`src/rtl/dti_pack.sv`:
```
// rtl/dti_pack.sv - shared DTI widths, request-arbiter state and beat type
package dti_pack;

  localparam int CUSTOM_DATA_WIDTH = 32;
  localparam int CUSTOM_KEEP_WIDTH = 4;
  localparam int TBU_NUM_WIDTH     = 4;
  localparam int DTI_PLD_W         = CUSTOM_DATA_WIDTH + CUSTOM_KEEP_WIDTH;
  localparam int DTI_ARB_REQ_NUM   = 4;

  typedef enum logic {
    ARB_IDLE = 1'b0,
    ARB_LOCK = 1'b1
  } dti_arb_state_e;

  typedef struct packed {
    logic [DTI_PLD_W-1:0]     payload;
    logic [TBU_NUM_WIDTH-1:0] srcid;
    logic [TBU_NUM_WIDTH-1:0] tgtid;
    logic                     qos;
    logic                     last;
  } dti_req_beat_t;

  // Index width for n requesters; a single requester still gets a 1-bit id.
  function automatic int idx_w(input int n);
    return (n > 1) ? $clog2(n) : 1;
  endfunction

endpackage

```
`src/rtl/dti_rr_pick.sv`:
```
// rtl/dti_rr_pick.sv - combinational round-robin pick: first request at or after ptr
module dti_rr_pick
  import dti_pack::*;
#(
  parameter  int N  = 4,
  localparam int IW = idx_w(N)
) (
  input  logic [N-1:0]  req,
  input  logic [IW-1:0] ptr,
  output logic [N-1:0]  gnt,
  output logic [IW-1:0] idx,
  output logic          any
);

  always_comb begin
    logic [IW:0]   sum;
    logic [IW-1:0] j;
    logic          found;
    gnt   = '0;
    idx   = '0;
    found = 1'b0;
    sum   = '0;
    j     = '0;
    for (int k = 0; k < N; k++) begin
      sum = {1'b0, ptr} + (IW+1)'(k);
      if (sum >= (IW+1)'(N)) sum = sum - (IW+1)'(N);
      j = sum[IW-1:0];
      if (!found && req[j]) begin
        found  = 1'b1;
        gnt[j] = 1'b1;
        idx    = j;
      end
    end
  end

  assign any = |req;

endmodule

```
`src/rtl/dti_tniu_req_arb.sv`:
```
// rtl/dti_tniu_req_arb.sv - packet-atomic two-level round-robin arbiter onto one TNIU REQ channel
module dti_tniu_req_arb
  import dti_pack::*;
#(
  parameter  int REQ_NUM = DTI_ARB_REQ_NUM,
  parameter  int PLD_W   = DTI_PLD_W,
  parameter  int ID_W    = TBU_NUM_WIDTH,
  localparam int GID_W   = idx_w(REQ_NUM)
) (
  input  logic                     clk,
  input  logic                     rst,
  input  logic [REQ_NUM-1:0]       s_valid,
  input  logic [REQ_NUM*PLD_W-1:0] s_payload,
  input  logic [REQ_NUM-1:0]       s_last,
  input  logic [REQ_NUM*ID_W-1:0]  s_srcid,
  input  logic [REQ_NUM*ID_W-1:0]  s_tgtid,
  input  logic [REQ_NUM-1:0]       s_qos,
  output logic [REQ_NUM-1:0]       s_ready,
  output logic                     m_valid,
  output logic [PLD_W-1:0]         m_payload,
  output logic                     m_last,
  output logic [ID_W-1:0]          m_srcid,
  output logic [ID_W-1:0]          m_tgtid,
  output logic                     m_qos,
  input  logic                     m_ready,
  input  logic                     m_threshold,
  output logic [GID_W-1:0]         grant_id
);

  dti_arb_state_e state_q, state_d;
  logic [GID_W-1:0] rr_ptr_q, rr_ptr_d;
  logic [GID_W-1:0] lock_id_q, lock_id_d;
  logic [GID_W-1:0] grant_id_q, grant_id_d;
  logic             m_valid_q, m_valid_d;
  dti_req_beat_t    beat_q, beat_d, beat_in;

  logic [REQ_NUM-1:0] elig, hi, hi_gnt, el_gnt;
  logic [GID_W-1:0]   hi_idx, el_idx, pick_idx, g;
  logic               hi_any, el_any, load_en, xfer;

  // Congestion only holds back low-priority packet starts.
  assign elig = s_valid & (s_qos | {REQ_NUM{~m_threshold}});
  assign hi   = elig & s_qos;

  dti_rr_pick #(.N(REQ_NUM)) u_pick_hi (
    .req (hi),
    .ptr (rr_ptr_q),
    .gnt (hi_gnt),
    .idx (hi_idx),
    .any (hi_any)
  );

  dti_rr_pick #(.N(REQ_NUM)) u_pick_el (
    .req (elig),
    .ptr (rr_ptr_q),
    .gnt (el_gnt),
    .idx (el_idx),
    .any (el_any)
  );

  assign pick_idx = hi_any ? hi_idx : el_idx;
  assign load_en  = ~m_valid_q | m_ready;
  assign g        = (state_q == ARB_LOCK) ? lock_id_q : pick_idx;

  always_comb begin
    s_ready = '0;
    if (!rst && load_en) begin
      if (state_q == ARB_LOCK) s_ready[lock_id_q] = 1'b1;
      else if (el_any)         s_ready = hi_any ? hi_gnt : el_gnt;
    end
  end

  assign xfer = |(s_valid & s_ready);

  always_comb begin
    beat_in.payload = s_payload[int'(g)*PLD_W +: PLD_W];
    beat_in.srcid   = s_srcid[int'(g)*ID_W +: ID_W];
    beat_in.tgtid   = s_tgtid[int'(g)*ID_W +: ID_W];
    beat_in.qos     = s_qos[g];
    beat_in.last    = s_last[g];
  end

  always_comb begin
    state_d   = state_q;
    rr_ptr_d  = rr_ptr_q;
    lock_id_d = lock_id_q;
    m_valid_d = m_valid_q;
    beat_d    = beat_q;
    if (load_en) m_valid_d = xfer;
    if (xfer) begin
      beat_d = beat_in;
      // The pointer only advances at packet boundaries so a packet is never split.
      if (beat_in.last) begin
        state_d  = ARB_IDLE;
        rr_ptr_d = (g == GID_W'(REQ_NUM-1)) ? '0 : g + 1'b1;
      end else begin
        state_d   = ARB_LOCK;
        lock_id_d = g;
      end
    end
  end

  always_comb begin
    grant_id_d = grant_id_q;
    if (state_q == ARB_LOCK) grant_id_d = lock_id_q;
    else if (el_any)         grant_id_d = pick_idx;
  end

  assign grant_id = rst ? '0 : grant_id_d;

  always_ff @(posedge clk or posedge rst) begin
    if (rst) begin
      state_q    <= ARB_IDLE;
      rr_ptr_q   <= '0;
      lock_id_q  <= '0;
      grant_id_q <= '0;
      m_valid_q  <= 1'b0;
      beat_q     <= '0;
    end else begin
      state_q    <= state_d;
      rr_ptr_q   <= rr_ptr_d;
      lock_id_q  <= lock_id_d;
      grant_id_q <= grant_id_d;
      m_valid_q  <= m_valid_d;
      beat_q     <= beat_d;
    end
  end

  assign m_valid   = m_valid_q;
  assign m_payload = beat_q.payload;
  assign m_srcid   = beat_q.srcid;
  assign m_tgtid   = beat_q.tgtid;
  assign m_qos     = beat_q.qos;
  assign m_last    = beat_q.last;

`ifndef SYNTHESIS
  a_ready_onehot0: assert property (@(posedge clk) disable iff (rst)
    $onehot0(s_ready));
  a_lock_qos_stable: assert property (@(posedge clk) disable iff (rst)
    (state_q == ARB_LOCK && $past(state_q) == ARB_LOCK) |-> (s_qos[lock_id_q] == $past(s_qos[lock_id_q])));
  a_out_hold: assert property (@(posedge clk) disable iff (rst)
    (m_valid && !m_ready) |=> (m_valid && $stable(beat_q)));
`endif

endmodule
```
`config.mk`:
```
export PLATFORM = asap7
export DESIGN_NAME = dti_tniu_req_arb
export DESIGN_NICKNAME = d
export VERILOG_FILES = /design/src/rtl/dti_pack.sv /design/src/rtl/dti_rr_pick.sv /design/src/rtl/dti_tniu_req_arb.sv
export SDC_FILE = /design/constraint.sdc
export NUM_CORES = 1
export LEC_CHECK = 0
export BUFFER_PORTS_ARGS = -buffer_cell BUFx4_ASAP7_75t_R
export CORE_ASPECT_RATIO = 2
export CORE_MARGIN = 0.75
export CORE_UTILIZATION = 37
export CORNER = TC
export CTS_CLUSTER_SIZE = 12
export DETAILED_ROUTE_END_ITERATION = 8
export PLACE_DENSITY = 0.69
export REMOVE_ABC_BUFFERS = 1
export SLEW_MARGIN = 20
export SYNTH_ARGS = -nofsm -noshare
export SYNTH_HDL_FRONTEND = slang
export SYNTH_SLANG_ARGS = --single-unit
```
`constraint.sdc`:
```
# times in ps, capacitances in fF
create_clock -name clk -period 720 [get_ports clk]
set_input_delay 144 -clock clk [delete_from_list [all_inputs] [get_ports clk]]
set_output_delay 144 -clock clk [all_outputs]
set_load 1 [all_outputs]
```
### Yosys cells after proc, flatten, opt, wreduce, memory -nomap -nowiden

Index checks and enable logic that the tools add are counted.

* register bits: 54
* bits in latches: 0
* memory bits (writable): 0
* bits in read-only memories: 0
* input bits: 192
* output and inout bits: 53
* word-level logic and storage cells: 143
* memories kept: 0

* add/sub/neg operators: 8
* multiply operators: 1
* div/mod/pow operators: 0
* order comparisons: 15
* equality and inequality tests: 1
* shifts and indexed selects: 3
* muxes and demuxes: 67
* bitwise operators: 14
* reductions and logical operators: 24

Operator list (number)
* 144-bit by 9-bit indexed part select with 36-bit output: 1
* 4-bit 2-to-1 mux: 12
* 2-bit 2-to-1 mux: 18
* 16-bit by 5-bit indexed part select with 4-bit output: 2
* 4-bit bitwise OR: 7
* 1-bit 2-to-1 mux: 22
* 1-bit binary-select mux with 2-bit select: 10
* 2-bit by 3-bit less-than comparator with 1-bit output (second input constant): 6
* 4-bit bitwise AND: 3
* 1-bit logical AND: 12
* 4-bit OR reduction: 3
* 1-bit demux with 2-bit select: 5
* 2-bit by 1-bit greater-or-equal comparator with 1-bit output (second input constant): 5
* 3-bit greater-or-equal comparator (second input constant): 3
* 2-bit by 1-bit subtractor with 2-bit output (second input constant): 4
* 1-bit zero test: 7
* 2-bit by 2-bit adder with 3-bit output (second input constant): 2
* 2-bit by 4-bit multiplier with 6-bit output (second input constant): 1
* 2-bit AND reduction: 2
* 2-bit by 1-bit adder with 3-bit output (second input constant): 1
* 2-bit by 3-bit greater-or-equal comparator with 1-bit output (second input constant): 1
* 1-bit NOT: 3
* 2-bit by 1-bit adder with 2-bit output (second input constant): 1
* 2-bit equality test (second input constant): 1
* 1-bit bitwise OR: 1

### Longest topological paths before layout

Gate-level depths: netlist (run 1).

* depth in word-level cells: 23
* gate-level depth with buffers: 13
* depth with buffers taken out: 9

### Cells and area by module

A second synthesis (run 1) with hierarchy kept.

* cells, all modules: 620
* area, all modules: 77.697 µm²

By module, submodules not included
* dti_tniu_req_arb: times used 1, cells an instance 558, area each 70.873 µm²
* dti_rr_pick at u_pick_el: times used 1, cells an instance 33, area each 3.587 µm²
* dti_rr_pick at u_pick_hi: times used 1, cells an instance 29, area each 3.237 µm²

### Least setup slack after synthesis (run 1)

No wires, ideal clock.

* path type: input to output
* start: input port s_valid[0]
* end: output port s_ready[2]
* arrival: 468.3 ps
* data required time: 576.0 ps
* setup slack: 107.7 ps
* cell stages on the path: 11
* buffers on the path: 5
* cell sequence: BUFx2 > OA21x2 > BUFx2 > OR4x1 > MAJx2 > OA211x2 > BUFx3 > OAI21x1 > BUFx4f > BUFx2 > AND3x1

* cells in the longest elaborated chain, start to end: 18
* elaborated cells between the ends (all ways): 56
* classes of those cells: mux: 34; bitwise: 8; reduce/logical: 14

Ends and longest elaborated chain
* from (decl): line dti_tniu_req_arb.sv:12 `input logic [REQ_NUM-1:0] s_valid,`
* 4-bit bitwise AND *: line dti_tniu_req_arb.sv:42 `assign elig = s_valid & (s_qos | {REQ_NUM{~m_threshold}});`
* 4-bit bitwise AND: line dti_tniu_req_arb.sv:43 `assign hi = elig & s_qos;`
* 1-bit binary-select mux with 2-bit select: line dti_rr_pick.sv:28 `if (!found && req[j]) begin`
* 1-bit 2-to-1 mux (not written as such): line dti_rr_pick.sv:28
* 1-bit 2-to-1 mux: line dti_rr_pick.sv:28
* 1-bit zero test: line dti_rr_pick.sv:28
* 1-bit logical AND: line dti_rr_pick.sv:28
* 1-bit 2-to-1 mux: line dti_rr_pick.sv:28
* (+2 left out)
* 1-bit 2-to-1 mux: line dti_rr_pick.sv:28
* 1-bit zero test: line dti_rr_pick.sv:28
* 1-bit logical AND: line dti_rr_pick.sv:28
* 4-bit 2-to-1 mux: line dti_rr_pick.sv:28
* 4-bit 2-to-1 mux: line dti_tniu_req_arb.sv:69 `else if (el_any) s_ready = hi_any ? hi_gnt : el_gnt;`
* 4-bit 2-to-1 mux *: line dti_tniu_req_arb.sv:69
* 4-bit 2-to-1 mux *: line dti_tniu_req_arb.sv:68 `if (state_q == ARB_LOCK) s_ready[lock_id_q] = 1'b1;`
* 4-bit 2-to-1 mux *: line dti_tniu_req_arb.sv:67 `if (!rst && load_en) begin`
* to (decl): line dti_tniu_req_arb.sv:18 `output logic [REQ_NUM-1:0] s_ready,`

Mark *: on every way between the ends. The rest lies on a longest branch, timed or not. The select of a mux whose other input is x is not followed.

### Final worst setup path (run 1)

* start: register rr_ptr_q[0]
* end: output port grant_id[1]

* cells in the longest elaborated chain, start to end: 18
* elaborated cells between the ends (all ways): 61
* classes of those cells: add/sub: 7; order compare: 4; mux: 38; reduce/logical: 12

Ends and longest elaborated chain
* from (decl): line dti_tniu_req_arb.sv:31 `logic [GID_W-1:0] rr_ptr_q, rr_ptr_d;`
* from (signal assigned): line dti_tniu_req_arb.sv:121 `rr_ptr_q <= rr_ptr_d;`
* branches (longest 14 deep; another with 2-bit by 1-bit adder with 3-bit output)
* 2-bit 2-to-1 mux *: line dti_tniu_req_arb.sv:61 `assign pick_idx = hi_any ? hi_idx : el_idx;`
* 2-bit 2-to-1 mux *: line dti_tniu_req_arb.sv:106 `else if (el_any) grant_id_d = pick_idx;`
* 2-bit 2-to-1 mux *: line dti_tniu_req_arb.sv:105 `if (state_q == ARB_LOCK) grant_id_d = lock_id_q;`
* named net grant_id_d[1]: line dti_tniu_req_arb.sv:33 `logic [GID_W-1:0] grant_id_q, grant_id_d;`
* 2-bit 2-to-1 mux *: line dti_tniu_req_arb.sv:109 `assign grant_id = rst ? '0 : grant_id_d;`
* to (decl): line dti_tniu_req_arb.sv:27 `output logic [GID_W-1:0] grant_id`

Mark *: on every way through the listed nets, which the timed path passes. The select of a mux whose other input is x is not followed.

==> flow_summary.toml, run 1 <==
[place]
port_buffers = 244
hpwl_um = 1700
gp_congestion = 0.574
place_inst = 997

[clocking]
cts_buffers = 5
clock-root-buffer = "BUFx4"
clk_pin_slew_ps = 29
clkLatencyLatePin_ps = 60
post_cts_resized = 0
postCtsSetupBuffers = 0
cts_hold_buf = 0
cts_tree = "done"
clockBufferDepth = 2
htreeDepth = 2
clock-sinks = 54

[synthesis]
synth_area_um2 = 77.7
synth_area_leaders = "DFFASRHQNx1 26%, OA211x2 15%, AOI211x1 10%"
synth.distinct_cells = 32
yosysWarnings = 1
syn_inst = 615
yosysTopAreaCell = "DFFASRHQNx1"
seq_area_frac_synth_pct = 26.3
ys_ff_latch = 54
synth_top_area_share_pct = 26.3
ys.flop_type = "DFFASRHQNx1"
async_reset_ff_share_pct = 100
syn_area_per_cell_um2 = 0.126

[global_routing]
grt_pass1_vias = 7151
grt_max_degree = 94
grt_use_total_pct = 10.7
overflow = 0
grt_pass1_wl_um = 3550

[floorplanning]
die_area_um2 = 258
fp.dieW_um = 11.7
core.rowCount = 75
die_y_um = 22.0
coreArea_um2 = 207
io_pins = 245
start_util_pct = 37.6

[worst_hold_path]
hp-class = "reg -> reg"
holdPathStages = 1

[routing]
drt-initial-drc-count = 201
via_per_inst = 7.22
drc_errors = 0
wl_m4_um = 183
routed-wl-m3_um = 1220
m2Wirelength_um = 649
final_antenna_net_count = 0
wl_um = 2290
firstDrtPassIters = 4
vias = 7260
wl_per_cell_um = 2.28

[worst_setup_path]
criticalPathCategory = "reg -> out"
ff2ff_path_depth = 11
worstPathArrival_ps = 461
critPathRequiredTime_ps = 576
start_kind = "flip-flop"
cp-end-kind = "primary output"
crit_fanout = 12

[finish]
antennaDiodeCount = 0
instances_no_fill = 1005
fillers = 1145
multi_input_area_um2 = 48.7
fin_util_pct = 51.1
drive_gt1_share_pct = 46.2
nNetsFinal = 1046
syn_to_final_growth_pct = 35.8
regArea_um2 = 20.5

[sta]
hold_violations = 0
rsz0062_at_grt = "no"
setup_viol = 0
holdWs_ps = 53.1
tightest_slew_ps = 322
clock_skew_ps = 4.51
fin_crit_sh_pct = 84.1
max-slew-margin-rel_pct = -0.719
slew_violations = 9
period_needed_ps = 605
max_freq_mhz = 1650

[pwr]
power.internal_w = 0.000537
power_density_nw_per_um2 = 9450
p_seq_share_pct = 18.8
peakVddDrop_uv = 13000
pwr-share-comb_pct = 75.9
power_frac_clock_pct = 5.2
p_leak_nw = 77.6
switching_share_pct = 46.2
switching_power_w = 0.000461

[status]
violations = "max-slew violations"
run_status = "complete, but fails checks"

[run]
max-cap-violations = 0
==> worst max-delay path: stages (launching register included) <==
cell and delay (ps):
DFFASRHQNx1 59, BUFx3 29, INVx1 40, OA211x2 64, OR4x1 42, MAJx2 29
OA211x2 39, OA21x2 36, OAI21x1 13, AND2x2 23, BUFx4 22
==> power by group through the flow <==
stage / clock, W / combinational [W] / sequential (W)
after CTS: 0.0000534 / 0.000756 / 0.000188
after detailed placement: 0 / 0.000754 / 0.000191
after global placement: 0 / 0.000751 / 0.000191
after floorplan: 0 / 0.000598 / 0.000188
after global routing: 0.0000559 / 0.000790 / 0.000191
final: 0.0000519 / 0.000758 / 0.000188
==> layer usage <==
layer  vias up  part of all wire, %  track usage, %
M3         500                   53            24.0
M5           2                   10            6.40
M7           -                    0               0
M4         178                  8.0            2.54
M2        3863                   28            19.0
M1        2715                    -               -
M6           2                    0               0
==> flip-flops by register name, summed over array words and instances (netlist names) <==
signal,flops
m_srcid,4
m_last,1
m_qos,1
grant_id_q,2
lock_id_q,2
rr_ptr_q,2
m_payload,36
state_q,1
m_valid,1
m_tgtid,4
==> final cells by class <==
type / count / share of cell area (%)
flip-flops and latches: 54 / 19.4
inverters: 55 / 2.29
repair buffers: 257 / 24.9
clock buffers: 7 / 0.815
tie cells: 54 / 2.24
clock inverters: 1 / 0.0967
well taps: 150 / 4.14
multi-input cells: 427 / 46.1
==> stage by stage <==
step | setup TNS (ps) | power, W | area (µm²) | setup WS, ps
after floorplan | -25824 | 0.000786 | 74.0 | -527
after global placement | 0 | 0.000942 | 105 | 116
after detailed placement | 0 | 0.000945 | 105 | 112
after CTS | 0 | 0.000998 | 106 | 114
after global routing | 0 | 0.00104 | 106 | 99.4
final | 0 | 0.000998 | 106 | 115
==> cells in the mapped netlist, types with 2 or more instances <==
cell type,count
BUFx4f,4
NAND2x1,8
OA21x2,9
INVx1,55
OR2x2,3
AO21x1,57
AND4x1,8
NOR3x1,3
OA211x2,99
AND3x1,8
AO32x1,4
OR3x1,52
OA22x2,3
OAI22x1,3
DFFASRHQNx1,54
OR4x1,2
BUFx2,59
AOI21x1,46
NOR2x1,2
OAI21x1,54
AO221x1,3
AOI211x1,45
BUFx3,15
AND2x2,11
==> worst paths after layout <==
| kind | slack, ps | to | from |
|---|---|---|---|
| hold / removal | 53 | grant_id_q[1] | grant_id_q[1] |
| setup reg to reg | 147 | m_payload[20] | rr_ptr_q[0] |
| max in group asynchronous | 526 | m_payload[18] | rst |
| min in group asynchronous | 86 | grant_id_q[1] | rst |
| hold reg to reg | 53 | grant_id_q[1] | grant_id_q[1] |
| setup / recovery | 115 | grant_id[1] | rr_ptr_q[0] |
==> layout by cell type, fill, tap and decap left out, types with 2 or more instances in the layout <==
cell type,count
OA22x2,3
BUFx4,249
AND4x1,8
OR3x1,52
AO221x1,3
AND2x2,11
OAI21x1,54
AO21x1,57
BUFx3,9
OAI22x1,3
OA211x2,99
OR4x1,2
TIEHIx1,54
AOI211x1,45
AND3x1,8
NOR3x1,3
BUFx6f,4
INVx1,54
DFFASRHQNx1,54
AO32x1,4
NOR2x1,2
OR2x2,3
NAND2x1,8
OA21x2,9
AOI21x1,46
BUFx8,2
==> kinds of logic after synthesis <==
logic type	count (synthesis)	share of synthesized area [%]
other	1	0.0563
AO/OA/AOI/OAI	326	50.6
adder cells (fa/ha/maj)	1	0.169
XOR/XNOR	1	0.206
flip-flops	54	26.3
buffers and inverters	133	10.9
AND/OR/NAND/NOR	99	11.7
(Power assumes the default switching activity.)
==> run 2, diff against run 1 <==
Settings changed: ABC_AREA set to 1, PLACE_DENSITY 0.69 to 0.71.
Clock period 720 ps to 490 ps, I/O delays scaled along.
==> run 2 against run 1 <==
Net effect:
- the flow finishes with violations (negative setup slack)
- register-to-register slack worse by 160 ps
- global-route usage grew 0.41 points
- hold slack got worse by 3.4 ps
- count of clock-buffer cells in the layout grew 1
- cell count is 18% higher
- sequential share of layout area fell by 3.0 points
- synthesized cell count is 7.2% higher
- critical path type unchanged
==> flow_summary.toml, run 2 <==
[worst_hold_path]
hp-class = "in -> reg"
holdPathStages = 2

[worst_setup_path]
crit_fanout = 8
critPathTopFamily = "compound AO/OA/AOI/OAI gates"
critical_path_buf_inv_count = 5
critPathRequiredTime_ps = 392
worstPathArrival_ps = 429
cp-end-kind = "primary output"
crit_top_cell = "OAI21x1"
cpPeakStageDelay_ps = 64
ff2ff_path_depth = 20
criticalPathCategory = "reg -> out"
cp_slowest_cell = "DFFASRHQNx1"
start_kind = "flip-flop"
cp.depth = 14
crit_chain = "BUFx6f, BUFx6f, AOI21x1, AOI21x1, OAI21x1, BUFx6f, NAND2x2, OAI21x1, OAI21x1, OAI21x1, BUFx6f, OAI21x1, NOR2x1, BUFx4f"

[finish]
drive_gt1_share_pct = 47.5
final_cell_mix = "245 x BUFx4, 80 x INVx1, 79 x OAI21x1"
nNetsFinal = 1227
antennaDiodeCount = 0
final_common_cell = "BUFx4"
largest_register_ffs = 36
fillers = 1179
syn_to_final_growth_pct = 57.2

[global_routing]
grtUsagem2_pct = 18.2
grt_pass1_wl_um = 3640
busiest_layer = "M3"
grt_max_degree = 55
m4_usage_pct = 3.45
grt_pass1_vias = 7406
grt_use_total_pct = 11.1
overflow = 0
grt_use_m3_pct = 26.6

[floorplanning]
start_util_pct = 37.5
io_pins = 245
die_y_um = 22.2
coreArea_um2 = 212
fp.dieW_um = 11.9
die_area_um2 = 263
core.rowCount = 76

[clocking]
htreeDepth = 2
cts_tree = "done"
clock-sinks = 54
clockBufferDepth = 2
cts_hold_buf = 0
cts_buffers = 5
clock-root-buffer = "BUFx4"
clk_pin_slew_ps = 29
clkLatencyLatePin_ps = 59

[synthesis]
ys_ff_latch = 54
synth_area_leaders = "DFFASRHQNx1 26%, OAI21x1 12%, AOI21x1 11%"
synth.most_common_cell = "INVx1"
synth_area_um2 = 79.3
syn_area_per_cell_um2 = 0.120
yosysWarnings = 1
seq_area_frac_synth_pct = 25.8
async_reset_ff_share_pct = 100
synth_top_area_share_pct = 25.8
synth.distinct_cells = 30
syn_inst = 659
yosysTopAreaCell = "DFFASRHQNx1"
ys.flop_type = "DFFASRHQNx1"
synthTopCellsByCount = "85 x INVx1, 81 x NAND2x1, 79 x OAI21x1"

[sta]
period_needed_ps = 527
slew_violations = 0
rsz0062_at_grt = "yes"
max_freq_mhz = 1900
clock_skew_ps = 4.02
max-slew-margin-rel_pct = 46.8
fin_crit_sh_pct = 107
setup_viol = 52
hold_violations = 0
fin_ws_ps = -36.7
holdWs_ps = 49.8
tightest_slew_ps = 170

[routing]
vias = 7197
drc_errors = 0
drt-initial-drc-count = 56
via_per_inst = 6.06
final_antenna_net_count = 0
wl_per_cell_um = 2.00
firstDrtPassIters = 4
wl_um = 2380

[place]
place_ws_ps = -24.4
gp_congestion = 0.574
hpwl_um = 1910
port_buffers = 244

[run]
max-cap-violations = 0

[status]
run_status = "complete, but fails checks"
violations = "negative setup slack"
==> run 2: final timing paths <==
check                                      to  slack (ps)   startpoint
max in group asynchronous          m_srcid[2]         346          rst
worst min-delay path                  m_valid          50      m_ready
min in group asynchronous       grant_id_q[0]         100          rst
worst min register to register        m_valid          56      m_valid
worst max-delay path               s_ready[3]         -37  rr_ptr_q[0]
worst max register to register  m_payload[10]         -16  rr_ptr_q[0]
==> run 2: layout make-up <==
| type | count | area (µm²) | area share (%) |
|---|---|---|---|
| Clock buffer | 8 | 0.962 | 0.772 |
| Inverter | 89 | 4.13 | 3.31 |
| Multi-Input combinational cell | 471 | 52.1 | 41.8 |
| Sequential cell | 54 | 20.5 | 16.4 |
| Tap cell | 152 | 4.43 | 3.56 |
| Tie cell | 54 | 2.36 | 1.89 |
| Timing Repair Buffer | 360 | 40.2 | 32.3 |
==> run 2: worst register-to-register path, delay by kind of cell (launching register included) <==
kind                   cells  stage delay [ps]
AOI/OAI and AO/OA          8              150
DFF                        1               64
buffers and inverters      7              181
and+or+nand+nor            5               94
==> run 2: logic make-up after synthesis <==
logic type                count (synthesis)  share of synthesized area (%)
xor gates and xnor gates                  2                          0.404
and+or+nand+nor                         212                           26.5
buffers and inverters                   134                           10.6
AOI/OAI and AO/OA                       256                           36.7
other                                     1                         0.0552
DFF                                      54                           25.8
==> run 2: repair_timing <==
item                                    CTS  global route
resized for setup                        59            36
endpoints found under the hold margin     0             0
setup buffers                            23            10
cloned                                    7             6
endpoints found under the setup margin   20            58
pin swaps                                27            37
==> run 2: stage by stage <==
step	utilization, %	std cells	setup TNS [ps]	area, µm²
final	58.9	1188	-598	125
after global routing	58.9	1188	-1400	125
after CTS	57.6	1178	-453	122
after detailed placement	54.1	1141	-1017	115
after global placement	54.1	1141	-834	115
after floorplan	-	667	-27106	77.2
==> run 2: metal layers <==
| layer | part of all wire, % | wire length (µm) |
|---|---|---|
| M7 | 0 | 0 |
| M6 | 0 | 0 |
| M5 | 7.9 | 188 |
| M4 | 8.4 | 200 |
| M3 | 57 | 1360 |
| M2 | 26 | 625 |
Power of run 2 is not shown: default switching activity piles up to over one toggle a cycle in this logic, so the estimate is an artifact.
==> run 3, diff against run 2 <==
Clock period 490 ps to 440 ps, I/O delays scaled along.
==> run 3 against run 2 <==
Net effect:
- core utilization grew 0.47 points
- via count grew 0.26%
- sequential share of layout area shrank 0.13 points
- worst setup slack lost 43 ps
- wire length shrank 4.3%
- critical path type unchanged
- cell count grew 1.7%
- register-to-register slack lost 57 ps
- flip-flop and latch count is the same
- the run still ends with negative setup slack unresolved
- clock skew grew 0.068 ps
- critical endpoint is now grant_id[0]
- design area grew 0.79%
==> flow_summary.toml, run 3 (synthesized netlist as in run 2, its figures left out) <==
[worst_setup_path]
r2r-end = "m_payload[20]"
cp-end-kind = "primary output"
crit_fanout = 7
worstPathArrival_ps = 432
r2r-start = "rr_ptr_q[0]"
ff2ff_path_depth = 21
critPathRequiredTime_ps = 352
start_kind = "flip-flop"
criticalPathCategory = "reg -> out"
ff2ff_setup_slack_ps = -73

[floorplanning]
die_y_um = 22.2
core.rowCount = 76
die_area_um2 = 263
start_util_pct = 37.5
io_pins = 245
fp.dieW_um = 11.9
coreArea_um2 = 212

[routing]
wl_per_cell_um = 1.88
drc_errors = 0
vias = 7216
wl_m4_um = 172
via_per_inst = 5.97
wl_um = 2280
m2Wirelength_um = 610
final_antenna_net_count = 0
routed-wl-m3_um = 1330
drt-initial-drc-count = 76
firstDrtPassIters = 2

[place]
place_inst = 1168
port_buffers = 244
hpwl_um = 1950
placed_area_um2 = 117
gp_congestion = 0.580

[clocking]
cts_hold_buf = 0
clk_pin_slew_ps = 27
clock-root-buffer = "BUFx4"
htreeDepth = 2
cts_tree = "done"
clock-sinks = 54
cts_buffers = 5
clkLatencyLatePin_ps = 59
clockBufferDepth = 2

[global_routing]
overflow = 0
grt_pass1_wl_um = 3560
grt_use_total_pct = 10.8
grt_max_degree = 54
grt_pass1_vias = 7500

[finish]
syn_to_final_growth_pct = 58.5
antennaDiodeCount = 0
nNetsFinal = 1247
fin_util_pct = 59.4
drive_gt1_share_pct = 48.4
instances_no_fill = 1208
final_cell_mix = "244 x BUFx4, 92 x BUFx3, 79 x INVx1, 79 x OAI21x1, 77 x AOI21x1"
largest_register_ffs = 36
final_common_cell = "BUFx4"
design_area_um2 = 126

[status]
violations = "negative setup slack"
run_status = "complete, but fails checks"

[sta]
finalSetupTns_ps = -3682
period_needed_ps = 520
fin_ws_ps = -79.7
tightest_slew_ps = 167
clock_skew_ps = 4.09
setup_viol = 58
fin_crit_sh_pct = 118
max_freq_mhz = 1920
rsz0062_at_grt = "yes"
max-slew-margin-rel_pct = 47.7
slew_violations = 0
hold_violations = 0

[run]
max-cap-violations = 0

[worst_hold_path]
hp-class = "in -> async"
==> run 3: changes by cell type in the layout (fill, tap and decap cells not counted), moves of 2 or more <==
| cell | before | now |
|---|---|---|
| BUFx6f | 22 | 33 |
| AO22x2 | 5 | 0 |
| NAND2x1 | 62 | 60 |
| NAND2x2 | 50 | 52 |
| INVx2 | 5 | 7 |
| BUFx16f | 4 | 0 |
| BUFx3 | 75 | 92 |
| AO22x1 | 39 | 44 |
==> run 3: worst max-delay path by stage <==
stage                           start       endpoint  slack (ps)  cells after the start
final                     rr_ptr_q[0]    grant_id[0]         -80                     13
after global routing      rr_ptr_q[0]    grant_id[0]         -97                     15
after CTS                 rr_ptr_q[0]    grant_id[0]         -91                     13
after detailed placement  m_threshold  m_payload[20]         -56                     20
after global placement    m_threshold   lock_id_q[1]         -55                     19
after floorplan           rr_ptr_q[0]         m_last        -589                     15
==> run 3: per-layer routing <==
layer | up-vias | track usage (%) | share of wire (%)
M2 | 3767 | 17.5 | 27
M5 | 0 | 4.09 | 7.2
M3 | 403 | 26.8 | 58
M1 | 2894 | - | -
M7 | - | 0 | 0
M4 | 152 | 2.88 | 7.6
M6 | 0 | 0 | 0
==> run 3: repair_timing <==
action	CTS	global route
resized for setup	83	12
setup buffers	22	8
setup endpoints to repair	57	58
pin swaps	37	28
endpoints found under the hold margin	0	0
gates cloned	5	0
==> run 3: metrics by stage <==
| step | hold WS, ps | worst slack [ps] |
|---|---|---|
| 2_1_floorplan | 54.9 | -589 |
| 5_1_grt | 32.1 | -97.4 |
| 6_report | 34.6 | -79.7 |
| 3_5_place_dp | 57.9 | -56.4 |
| 3_3_place_gp | 56.5 | -55.1 |
| 4_1_cts | 32.9 | -91.2 |
==> run 3: worst max-delay path, cell delays in order (launching register included) <==
cell	delay (ps)
DFFASRHQNx1	75
BUFx6f	30
XOR2x2	44
BUFx6f	24
OAI21x1	15
NAND2x1	22
AOI211x1	28
BUFx3	27
OAI21x1	13
AOI21x1	15
BUFx6f	28
NAND2x2	13
AND2x4	20
BUFx6f	15
==> run 3: final cells by class <==
type                    count  area [µm²]
repair buffers            381        41.3
tie cells                  54        2.36
fillers                  1206        86.0
inverters                  89        4.10
multi-input cells         470        52.1
clock buffers               8       0.962
well taps                 152        4.43
flip-flops and latches     54        20.5
Power of run 3 is left out for the same reason.
